===== src/rtl/regfile_wr_arbiter.sv =====
// Round-robin arbiter sharing the register-file write port between ALU (req0) and load (req1) writeback.
// One-cycle registered latency to we3/a3/wd3; stall or reset withholds both readys, and requesters hold until ready.
module regfile_wr_arbiter #(
  parameter int DATA_W = 32,
  parameter int ADDR_W = 5
) (
  input  logic              clk,
  input  logic              rst,
  input  logic              stall,
  input  logic              req0_valid,
  input  logic [ADDR_W-1:0] req0_addr,
  input  logic [DATA_W-1:0] req0_data,
  output logic              req0_ready,
  input  logic              req1_valid,
  input  logic [ADDR_W-1:0] req1_addr,
  input  logic [DATA_W-1:0] req1_data,
  output logic              req1_ready,
  output logic              we3,
  output logic [ADDR_W-1:0] a3,
  output logic [DATA_W-1:0] wd3,
  input  logic [ADDR_W-1:0] chk_addr,
  output logic              chk_hit
);

  logic              last_grant;
  logic              grant0;
  logic              grant1;
  logic [ADDR_W-1:0] win_addr;
  logic [DATA_W-1:0] win_data;

  // Under contention the requester that did not win last time is served.
  always_comb begin
    grant0 = 1'b0;
    grant1 = 1'b0;
    if (!rst && !stall) begin
      if (req0_valid && req1_valid) begin
        grant0 = last_grant;
        grant1 = !last_grant;
      end else begin
        grant0 = req0_valid;
        grant1 = req1_valid;
      end
    end
  end

  assign req0_ready = grant0;
  assign req1_ready = grant1;
  assign win_addr   = grant1 ? req1_addr : req0_addr;
  assign win_data   = grant1 ? req1_data : req0_data;

  // Writes to x0 are consumed but never enabled onto the port.
  always_ff @(posedge clk) begin
    if (rst) begin
      we3        <= 1'b0;
      a3         <= '0;
      wd3        <= '0;
      last_grant <= 1'b1;
    end else if (grant0 || grant1) begin
      we3        <= (win_addr != '0);
      a3         <= win_addr;
      wd3        <= win_data;
      last_grant <= grant1;
    end else begin
      we3        <= 1'b0;
    end
  end

  assign chk_hit = (chk_addr != '0) &&
                   ((req0_valid && (req0_addr == chk_addr)) ||
                    (req1_valid && (req1_addr == chk_addr)) ||
                    (we3 && (a3 == chk_addr)));

endmodule


===== config.mk =====
export PLATFORM = asap7
export DESIGN_NAME = regfile_wr_arbiter
export DESIGN_NICKNAME = d
export VERILOG_FILES = /design/src/rtl/regfile_wr_arbiter.sv
export SDC_FILE = /design/constraint.sdc
export NUM_CORES = 1
export LEC_CHECK = 0
export BUFFER_PORTS_ARGS = -buffer_cell BUFx2_ASAP7_75t_R
export CAP_MARGIN = 20
export CORE_MARGIN = 1
export CORE_UTILIZATION = 40
export CORNER = BC
export DETAILED_ROUTE_END_ITERATION = 6
export GPL_TIMING_DRIVEN = 0
export HOLD_SLACK_MARGIN = 8.0
export PLACE_DENSITY = 0.8
export SYNTH_ARGS = -nofsm -noshare
export SYNTH_HDL_FRONTEND = slang
export SYNTH_SLANG_ARGS = --single-unit

===== constraint.sdc =====
# times in ps, capacitances in fF
create_clock -name clk -period 255 [get_ports clk]
set_clock_uncertainty 15 [all_clocks]
set_input_delay 25.5 -clock clk [delete_from_list [all_inputs] [get_ports clk]]
set_output_delay 25.5 -clock clk [all_outputs]
set_load 1 [all_outputs]

* Word level (Yosys, flattened, before mapping)
Cells that the tools add are included.
** Word-level totals
- Flip-flop bits (word level) :: 39
- Input bits :: 84
** Cells by class
- Eq/ne operators :: 3
- Reductions and logical operators :: 15
- Bitwise logic cells :: 1
- Mux-type cells :: 6
** Operator list (count)
- 2-to-1 mux 32 bit :: 1
- == test 5 bit :: 3
- nonzero test 5 bit :: 2
- logical AND 1 bit :: 6
- 2-to-1 mux 5 bit :: 1
- 2-to-1 mux 1 bit :: 4
- logical NOT 1 bit :: 3
- logical OR 1 bit :: 3
- OR reduction 2 bit :: 1
- NOT 1 bit :: 1

* Logic depth before layout (Yosys ltp)
Gate-level depths: netlist of run 1.
- Depth after elaboration :: 6
- Mapped depth :: 7
- Depth with buffers taken out :: 5

* Worst setup path after synthesis of run 1
OpenSTA, ideal clock, no wires.
- Kind :: register -> register
- Start :: register last_grant
- End :: register a3[1]
- Stages on the path, launching flop included :: 7
- Data required time :: 224.9 ps
- Setup time :: 15.1 ps
- Slack :: 64.1 ps
- Arrival time :: 160.8 ps
- Cells stage by stage :: DFFHQNx1 AOI211x1 NAND2x1 BUFx3 BUFx6f AO21x1 OA21x2
** Between the ends
- Cells in the longest elaborated chain, start to end :: 4
- Elaborated cells on any way between the ends :: 7
- Those cells by class :: 5 x mux; 2 x reduce/logical
** RTL lines
- from (decl) :: line 25 : logic last_grant;
- from (signal assigned) :: line 62 : last_grant <= grant1;
- logical NOT 1 bit :: line 38 : grant1 = !last_grant;
- 2-to-1 mux 1 bit :: line 36 : if (req0_valid && req1_valid) begin
- 2-to-1 mux 1 bit :: line 35 : if (!rst && !stall) begin
- 2-to-1 mux 5 bit / logical OR 1 bit (equally long branches) :: line 48, 58
- to (signal assigned) :: line 60 : a3 <= win_addr;
- to (decl) :: line 19 : output logic [ADDR_W-1:0] a3,
Parallel ways exist; a longest one is shown, timed or not.
A chain may end at the register's enable or synchronous reset.

* Worst setup path after layout of run 1
- Start :: register last_grant
- End :: output port req0_ready
** Between the ends
- Cells in the longest elaborated chain, start to end :: 2
** RTL lines
- 2-to-1 mux 1 bit :: line 36
- 2-to-1 mux 1 bit :: line 35
- to (decl) :: line 13 : output logic req0_ready,
Every way passes these cells.

==> results of run 1 <==
[final cells by class]
type / instances / share of cell area (%)
clock buffer: 8 / 1.27
tap: 66 / 3.65
multi-input combinational: 174 / 34.6
sequential: 39 / 21.6
timing repair buffer: 232 / 32.1
inverter: 44 / 3.68
buffer: 22 / 3.23
[worst max-delay path: stages, from the launching register on]
cell	delay [ps]
DFFHQNx1	45
AOI211x1	39
NAND2x1	25
BUFx3	25
INVx2	9
BUFx2	15
[metrics by stage]
| step | util (%) | instances |
|---|---|---|
| finish | 65.3 | 585 |
| global route | 65.3 | 585 |
| CTS | 64.5 | 576 |
| detailed placement | 54.5 | 467 |
| global placement | 54.5 | 467 |
| floorplan | - | 279 |
[power groups by stage]
stage / registers (mW) / clock network (mW) / logic [mW]
global placement: 0.264 / 0 / 0.157
floorplan: 0.263 / 0 / 0.100
CTS: 0.255 / 0.129 / 0.193
finish: 0.255 / 0.128 / 0.198
detailed placement: 0.264 / 0 / 0.158
global route: 0.255 / 0.134 / 0.207
[worst min path at each step]
| stage | from | endpoint | slack, ps | cells after the start |
|---|---|---|---|---|
| 2_1_floorplan | req1_addr[0] | a3[0] | 16 | 2 |
| 6_report | req1_addr[2] | a3[2] | 11 | 4 |
| 4_1_cts | req1_data[27] | wd3[27] | -5 | 3 |
| 3_5_place_dp | rst | a3[4] | 22 | 2 |
| 3_3_place_gp | rst | a3[3] | 22 | 2 |
| 5_1_grt | req1_addr[2] | a3[2] | 9 | 4 |
[registers in the layout, summed over array words and instances, names as in the netlist]
signal,flops
last_grant,1
we3,1
wd3,32
a3,5
[layer usage]
layer	vias up	GRT usage, %
M3	282	21.7
M5	2	3.22
M2	1755	20.0
M4	65	4.34
M6	0	0
M7	-	0
M1	1425	-
[cells in the mapped netlist]
master / instances / area share (%)
OA21x2: 69 / 21
INVx1: 43 / 5.7
DFFHQNx1: 39 / 34
AO21x1: 35 / 9.2
AND3x1: 34 / 8.9
BUFx2: 19 / 4.2
XNOR2x2: 10 / 4.8
XOR2x2: 5 / 2.4
AOI211x1: 4 / 2.1
AND4x1: 3 / 0.92
OAI22x1: 3 / 1.3
OR5x1: 3 / 1.1
AND2x2: 2 / 0.53
BUFx3: 2 / 0.53
OA211x2: 2 / 0.70
AO211x2: 1 / 0.70
AO33x2: 1 / 0.44
BUFx6f: 1 / 0.44
INVx2: 1 / 0.18
NAND2x1: 1 / 0.26
OR2x2: 1 / 0.26
[cell families after synthesis]
group / count (synthesis) / share of synthesized area (%)
AO/OA/AOI/OAI: 115 / 35.6
XOR/XNOR: 15 / 7.23
AND/OR/NAND/NOR: 44 / 12.0
buffers and inverters: 66 / 11.0
flip-flops: 39 / 34.2
==> flow_metrics.tcl, run 1 <==
set metrics [dict create \
    min_period_ps 241 \
    place_area_um2 44.1 \
    num_io_pins 125 \
    wl_m2_um 346 \
    ys_seq_elements 39 \
    setup_tns_ps 0 \
    dr.pass1.iters 2 \
    rsz0062_at_grt "no" \
    route.detailed.drc 0 \
    cp.required_ps 215 \
    port-buffer-count 122 \
    period_share_pct 94.5 \
    vias 3529 \
    cts_resized 0 \
    wl_m3_um 491 \
    powerDensity_nw_per_um2 11000 \
    fillers 423 \
    area_growth_pct 58.7 \
    setup_viol 0 \
    cts_buffers 5 \
    cp.arrival_ps 200 \
    clk_pin_slew_worst_paths_ps 26 \
    ys_types 21 \
    ys.warnings.count 1 \
    multi_input_area_um2 18.2 \
    p_sw_mw 0.158 \
    p_clk_share_pct 22.0 \
    p_int_mw 0.422 \
    r2r_cells 7 \
    power.total_mw 0.581 \
    nNetsFinal 602 \
    seq_power_share_pct 43.9 \
    place.gp.congestion 0.570 \
    r2r_setup_slack_ps 35 \
    syn_nets 363 \
    hpwl_um 695 \
    wl_m4_um 128 \
    setup_ws_ps 14.1 \
    hp-class "in2reg" \
    clock_latency_ps 39 \
    cap_violations 0 \
    slew_headroom_pct 77.5 \
    core_area_um2 80.8 \
    leakage_nw 34.1 \
    avgSynthCellArea_um2 0.119 \
    synth-seq-area-share_pct 34.2 \
    cp-end-kind "output port" \
    die_area_um2 124 \
    syn_inst 279 \
    fp-row-count 33 \
    cts_tree "built" \
    tightest_slew_ps 72.1 \
    grt_pass1_wl_um 1630 \
    startpoint "last_grant" \
    grt_pass1_vias 3614 \
    clock.fmax_mhz 4150 \
    status "complete, no violations" \
    chipHeight_um 11.1 \
    p_sw_share_pct 27.3 \
    place_ws_ps 46.8 \
    holdBufCountCts 101 \
    hold_violations 0 \
    drt_iter0_drc 37 \
    cts_buffer_depth 2 \
    cp-start-kind "register" \
    p_comb_share_pct 34.2 \
    final_layout_size_suffix_gt1_share_pct 68.2 \
    grt_start_max_net_pins 12 \
    syn-cell-area_um2 33.3 \
    wl_per_cell_um 1.75 \
    diodes 0 \
    track_usage_pct 10.2 \
    critPathMaxFanout 10 \
    final_common_cell "BUFx2" \
    r2r-end "wd3[29]" \
    post-cts-setup-buffers 0 \
    final_cell_mix "BUFx2, OA21x2, INVx1" \
    grt_overflow 0 \
    routed_wl_um 1020 \
    slew_viol_final 0 \
    peakVddDrop_mv 3.08 \
    avgViaCountPerCell 6.03 \
    hold_ws_ps 11.0 \
    clk_root_buffer_cell "BUFx2" \
    cts_htree_levels 2 \
    die_x_um 11.1 \
    crit_end "req0_ready" \
    crit_type "reg2out" \
    rr_startpoint "last_grant" \
    stdcell_area_um2 52.8 \
    initial_core_util_pct 41.1 \
    ant_nets 0 \
    seqCellArea_um2 11.4 \
    clock-sinks 39 \
]
Note: power is estimated with default switching activity, not from simulation.
==> run 2, diff against run 1 <==
Settings changed: GPL_TIMING_DRIVEN 0 to not set.
==> flow_metrics.tcl, run 2 (synthesized netlist as in run 1, its figures left out) <==
set metrics [dict create \
    rsz0062_at_grt "no" \
    fp-row-count 33 \
    drt_iter0_drc 84 \
    cts_buffer_depth 2 \
    min_period_ps 242 \
    clk_pin_slew_worst_paths_ps 27 \
    wl_per_cell_um 1.67 \
    dr.pass1.iters 4 \
    clk_root_buffer_cell "BUFx2" \
    largest_reg_flops 32 \
    setup_ws_ps 12.6 \
    clock_latency_ps 38 \
    area_growth_pct 58.0 \
    final_layout_size_suffix_gt1_share_pct 67.6 \
    tightest_slew_ps 69.7 \
    core_area_um2 80.8 \
    cp.required_ps 215 \
    power.total_mw 0.627 \
    stdcell_count 576 \
    grt_pass1_wl_um 1530 \
    num_io_pins 125 \
    powerDensity_nw_per_um2 11900 \
    p_clk_share_pct 28.2 \
    die_area_um2 124 \
    track_usage_pct 9.42 \
    hold_violations 0 \
    crit_type "reg2out" \
    cp.arrival_ps 202 \
    p_sw_mw 0.159 \
    dp_cells 456 \
    setup_viol 0 \
    critPathMaxFanout 17 \
    period_share_pct 95.1 \
    rr_startpoint "last_grant" \
    slew_headroom_pct 78.2 \
    hold_start "req0_addr[1]" \
    vias 3463 \
    worstHoldPathCells 4 \
    cts_htree_levels 2 \
    post-cts-setup-buffers 0 \
    hpwl_um 652 \
    p_int_mw 0.469 \
    clock.fmax_mhz 4120 \
    port-buffer-count 124 \
    place.gp.congestion 0.571 \
    seq_power_share_pct 40.6 \
    r2r-end "wd3[9]" \
    fin_util_pct 65.0 \
    hold-path-endpoint "a3[1]" \
    p_sw_share_pct 25.3 \
    cts_tree "built" \
    p_comb_share_pct 31.2 \
    avgViaCountPerCell 6.01 \
    setup_tns_ps 0 \
    place_area_um2 43.4 \
    route.detailed.drc 0 \
    leakage_nw 34.1 \
    peakVddDrop_mv 3.12 \
    hold_ws_ps 9.92 \
    nNetsFinal 593 \
    final_cell_mix "BUFx2, OA21x2, INVx1" \
    cp-end-kind "output port" \
    grt_pass1_vias 3493 \
    slew_viol_final 0 \
    chipHeight_um 11.1 \
    r2r_setup_slack_ps 43 \
    clock-sinks 39 \
    place_ws_ps 43.6 \
    grt_overflow 0 \
    hp-class "in2reg" \
    reg_top3 "wd3 x32, a3 x5" \
    cap_violations 0 \
    routed_wl_um 960 \
    regMostFlops "wd3" \
    r2r_cells 7 \
    ant_nets 0 \
    stdcell_area_um2 52.6 \
    status "complete, no violations" \
    initial_core_util_pct 41.1 \
    grt_start_max_net_pins 36 \
    die_x_um 11.1 \
    cp-start-kind "register" \
    final_common_cell "BUFx2" \
    cts_buffers 5 \
    diodes 0 \
]
## run 2: cell count changes in the layout (fill, tap and decap cells not counted), sizes merged
cell  change
BUF       -9
## run 2: power groups by stage
stage	Combinational (mW)	Sequential, mW	Clock (mW)
after detailed placement	0.156	0.264	0
after floorplan	0.100	0.263	0
final	0.196	0.255	0.177
after CTS	0.190	0.255	0.178
after global routing	0.204	0.256	0.185
after global placement	0.154	0.264	0
## run 2: worst max path at each step
stage	start	depth (start not counted)	end
global placement	rst	7	wd3[9]
floorplan	last_grant	6	a3[1]
CTS	last_grant	5	req1_ready
global route	last_grant	5	req1_ready
finish	last_grant	5	req1_ready
detailed placement	rst	7	wd3[9]
## run 2: layout make-up
| cell class | instances | area (µm²) |
|---|---|---|
| Inverter | 44 | 1.94 |
| Sequential cell | 39 | 11.4 |
| Clock buffer | 8 | 1.04 |
| Tap cell | 66 | 1.92 |
| Timing Repair Buffer | 245 | 18.1 |
| Multi-Input combinational cell | 174 | 18.2 |
| Fill cell | 446 | 28.3 |
## run 2: layer usage
metal / GRT usage [%] / wire (µm) / part of all wire, %
M7: 0 / 0 / 0
M6: 0 / 0 / 0
M5: 3.22 / 49 / 5.1
M4: 4.44 / 119 / 12
M3: 19.3 / 457 / 48
M2: 18.9 / 334 / 35
## run 2: timing repair
action | in CTS | in global routing
hold endpoints to repair | 37 | 5
gates resized for setup | 0 | 0
hold buffers | 101 | 11
## run 2: worst max-delay path, stage by stage (launching register included)
cell      delay, ps
DFFHQNx1         45
INVx1            11
AO211x2          44
INVx1            15
BUFx3            26
BUFx2            19
==> run 3, diff against run 2 <==
Clock period 255 ps to 310 ps, I/O delays scaled along.
==> flow_metrics.tcl, run 3 (synthesized netlist as in run 1, its figures left out) <==
set metrics [dict create \
    slew_viol_final 0 \
    status "complete, no violations" \
    p_sw_mw 0.123 \
    grt_overflow 0 \
    diodes 0 \
    crit_type "reg2out" \
    final_layout_size_suffix_gt1_share_pct 62.7 \
    cp-end-kind "output port" \
    cts_tree "built" \
    grt_pass1_wl_um 1410 \
    largest_reg_flops 32 \
    core_area_um2 80.8 \
    grt_pass1_vias 3179 \
    num_io_pins 125 \
    clock-sinks 39 \
    crit_family "buffers and inverters" \
    die_x_um 11.1 \
    regMostFlops "wd3" \
    cts_htree_levels 2 \
    area_growth_pct 42.1 \
    hpwl_um 643 \
    critPathSlowestCell "AO211x2" \
    seq_power_share_pct 44.9 \
    peakVddDrop_mv 2.37 \
    hp-class "in2reg" \
    final_cell_mix "BUFx2, OA21x2, INVx1" \
    port-buffer-count 124 \
    dr.pass1.iters 4 \
    drt_iter0_drc 56 \
    routed_wl_um 872 \
    final_common_cell "BUFx2" \
    cp.required_ps 264 \
    hold_violations 0 \
    period_share_pct 82.5 \
    initial_core_util_pct 41.1 \
    die_area_um2 124 \
    p_int_mw 0.343 \
    route.detailed.drc 0 \
    place.gp.congestion 0.563 \
    clk_pin_slew_worst_paths_ps 27 \
    clock.fmax_mhz 3910 \
    cap_violations 0 \
    nNetsFinal 525 \
    leakage_nw 30.2 \
    clock_latency_ps 38 \
    min_period_ps 256 \
    rsz0062_at_grt "no" \
    path_cells "INVx1, AO211x2, INVx1, BUFx3, BUFx2" \
    grt_start_max_net_pins 40 \
    cts_resized 0 \
    cts_buffers 5 \
    avgViaCountPerCell 6.29 \
    setup_tns_ps 0 \
    clk_root_buffer_cell "BUFx2" \
    chipHeight_um 11.1 \
    hold_ws_ps 9.88 \
    critPathMaxFanout 23 \
    p_sw_share_pct 26.5 \
    slew_headroom_pct 73.8 \
    path_buf_inv 4 \
    setup_viol 0 \
    vias 3196 \
    track_usage_pct 8.68 \
    cp.arrival_ps 210 \
    p_clk_share_pct 25.0 \
    cpPeakStageDelay_ps 47 \
    cp-start-kind "register" \
    ant_nets 0 \
    p_comb_share_pct 30.1 \
    powerDensity_nw_per_um2 9870 \
    reg_top3 "wd3 x32, a3 x5" \
    crit_top_cell "INVx1" \
    wl_per_cell_um 1.72 \
    fillers 418 \
    cts_buffer_depth 2 \
    tightest_slew_ps 83.9 \
    fp-row-count 33 \
]
==> run 3: cell types whose count changed in the layout (fill, tap and decap cells not counted) <==
cell / before / now
BUFx3: 8 / 7
BUFx4f: 2 / 1
INVx3: 0 / 1
BUFx2: 241 / 175
BUFx12: 0 / 1
BUFx24: 1 / 0
BUFx6f: 1 / 0
==> run 3: metrics by stage <==
| step | power, mW | cell area (µm²) | std cells | utilization, % | setup WS [ps] |
|---|---|---|---|---|---|
| floorplan | 0.299 | 33.3 | 279 | - | 119 |
| global placement | 0.343 | 43.1 | 454 | 53.4 | 87.7 |
| detailed placement | 0.344 | 43.1 | 454 | 53.4 | 86.8 |
| CTS | 0.468 | 47.3 | 508 | 58.5 | 53.2 |
| global route | 0.479 | 47.3 | 508 | 58.5 | 43.3 |
| finish | 0.467 | 47.3 | 508 | 58.5 | 54.3 |
==> run 3: what timing repair did <==
action                     CTS  global route
hold endpoints to repair    37             0
setup buffers                0             0
hold buffers                46             0
setup endpoints to repair    0             0
==> run 3: path summary, 6_finish.rpt <==
path                                    start         end  slack, ps  cells past startpoint
worst max-delay path               last_grant  req1_ready         54                      5
worst max register to register     last_grant     wd3[29]        107                      5
worst min-delay path            req0_data[20]     wd3[20]         10                      4
worst min register to register     last_grant  last_grant         43                      2
==> run 3: worst reg2reg max path: stages, from the launching register on <==
cell and delay [ps]:
DFFHQNx1 46, INVx1 11, AO211x2 47, BUFx3 35, OA21x2 26, OA21x2 15
==> run 3: layer usage <==
metal  vias up  global-route usage [%]  routed length, µm
M7           -                       0                  0
M6           0                       0                  0
M5           2                    2.95                 46
M4          65                    4.28                117
M3         274                    17.0                388
M2        1584                    18.2                319
M1        1271                       -                  -
==> run 3: area by class of cell <==
class	count	area, µm²	share of cell area (%)
Multi-Input combinational cell	174	18.2	38.6
Timing Repair Buffer	177	13.0	27.5
Sequential cell	39	11.4	24.1
Inverter	44	1.94	4.10
Tap cell	66	1.92	4.07
Clock buffer	7	0.714	1.51
Clock inverter	1	0.0729	0.154
==> run 3: power by group through the flow <==
stage | clock, mW | combinational [mW] | sequential (mW)
global placement | 0 | 0.126 | 0.217
global route | 0.122 | 0.147 | 0.210
detailed placement | 0 | 0.127 | 0.217
finish | 0.117 | 0.140 | 0.209
CTS | 0.118 | 0.141 | 0.210
floorplan | 0 | 0.0825 | 0.216
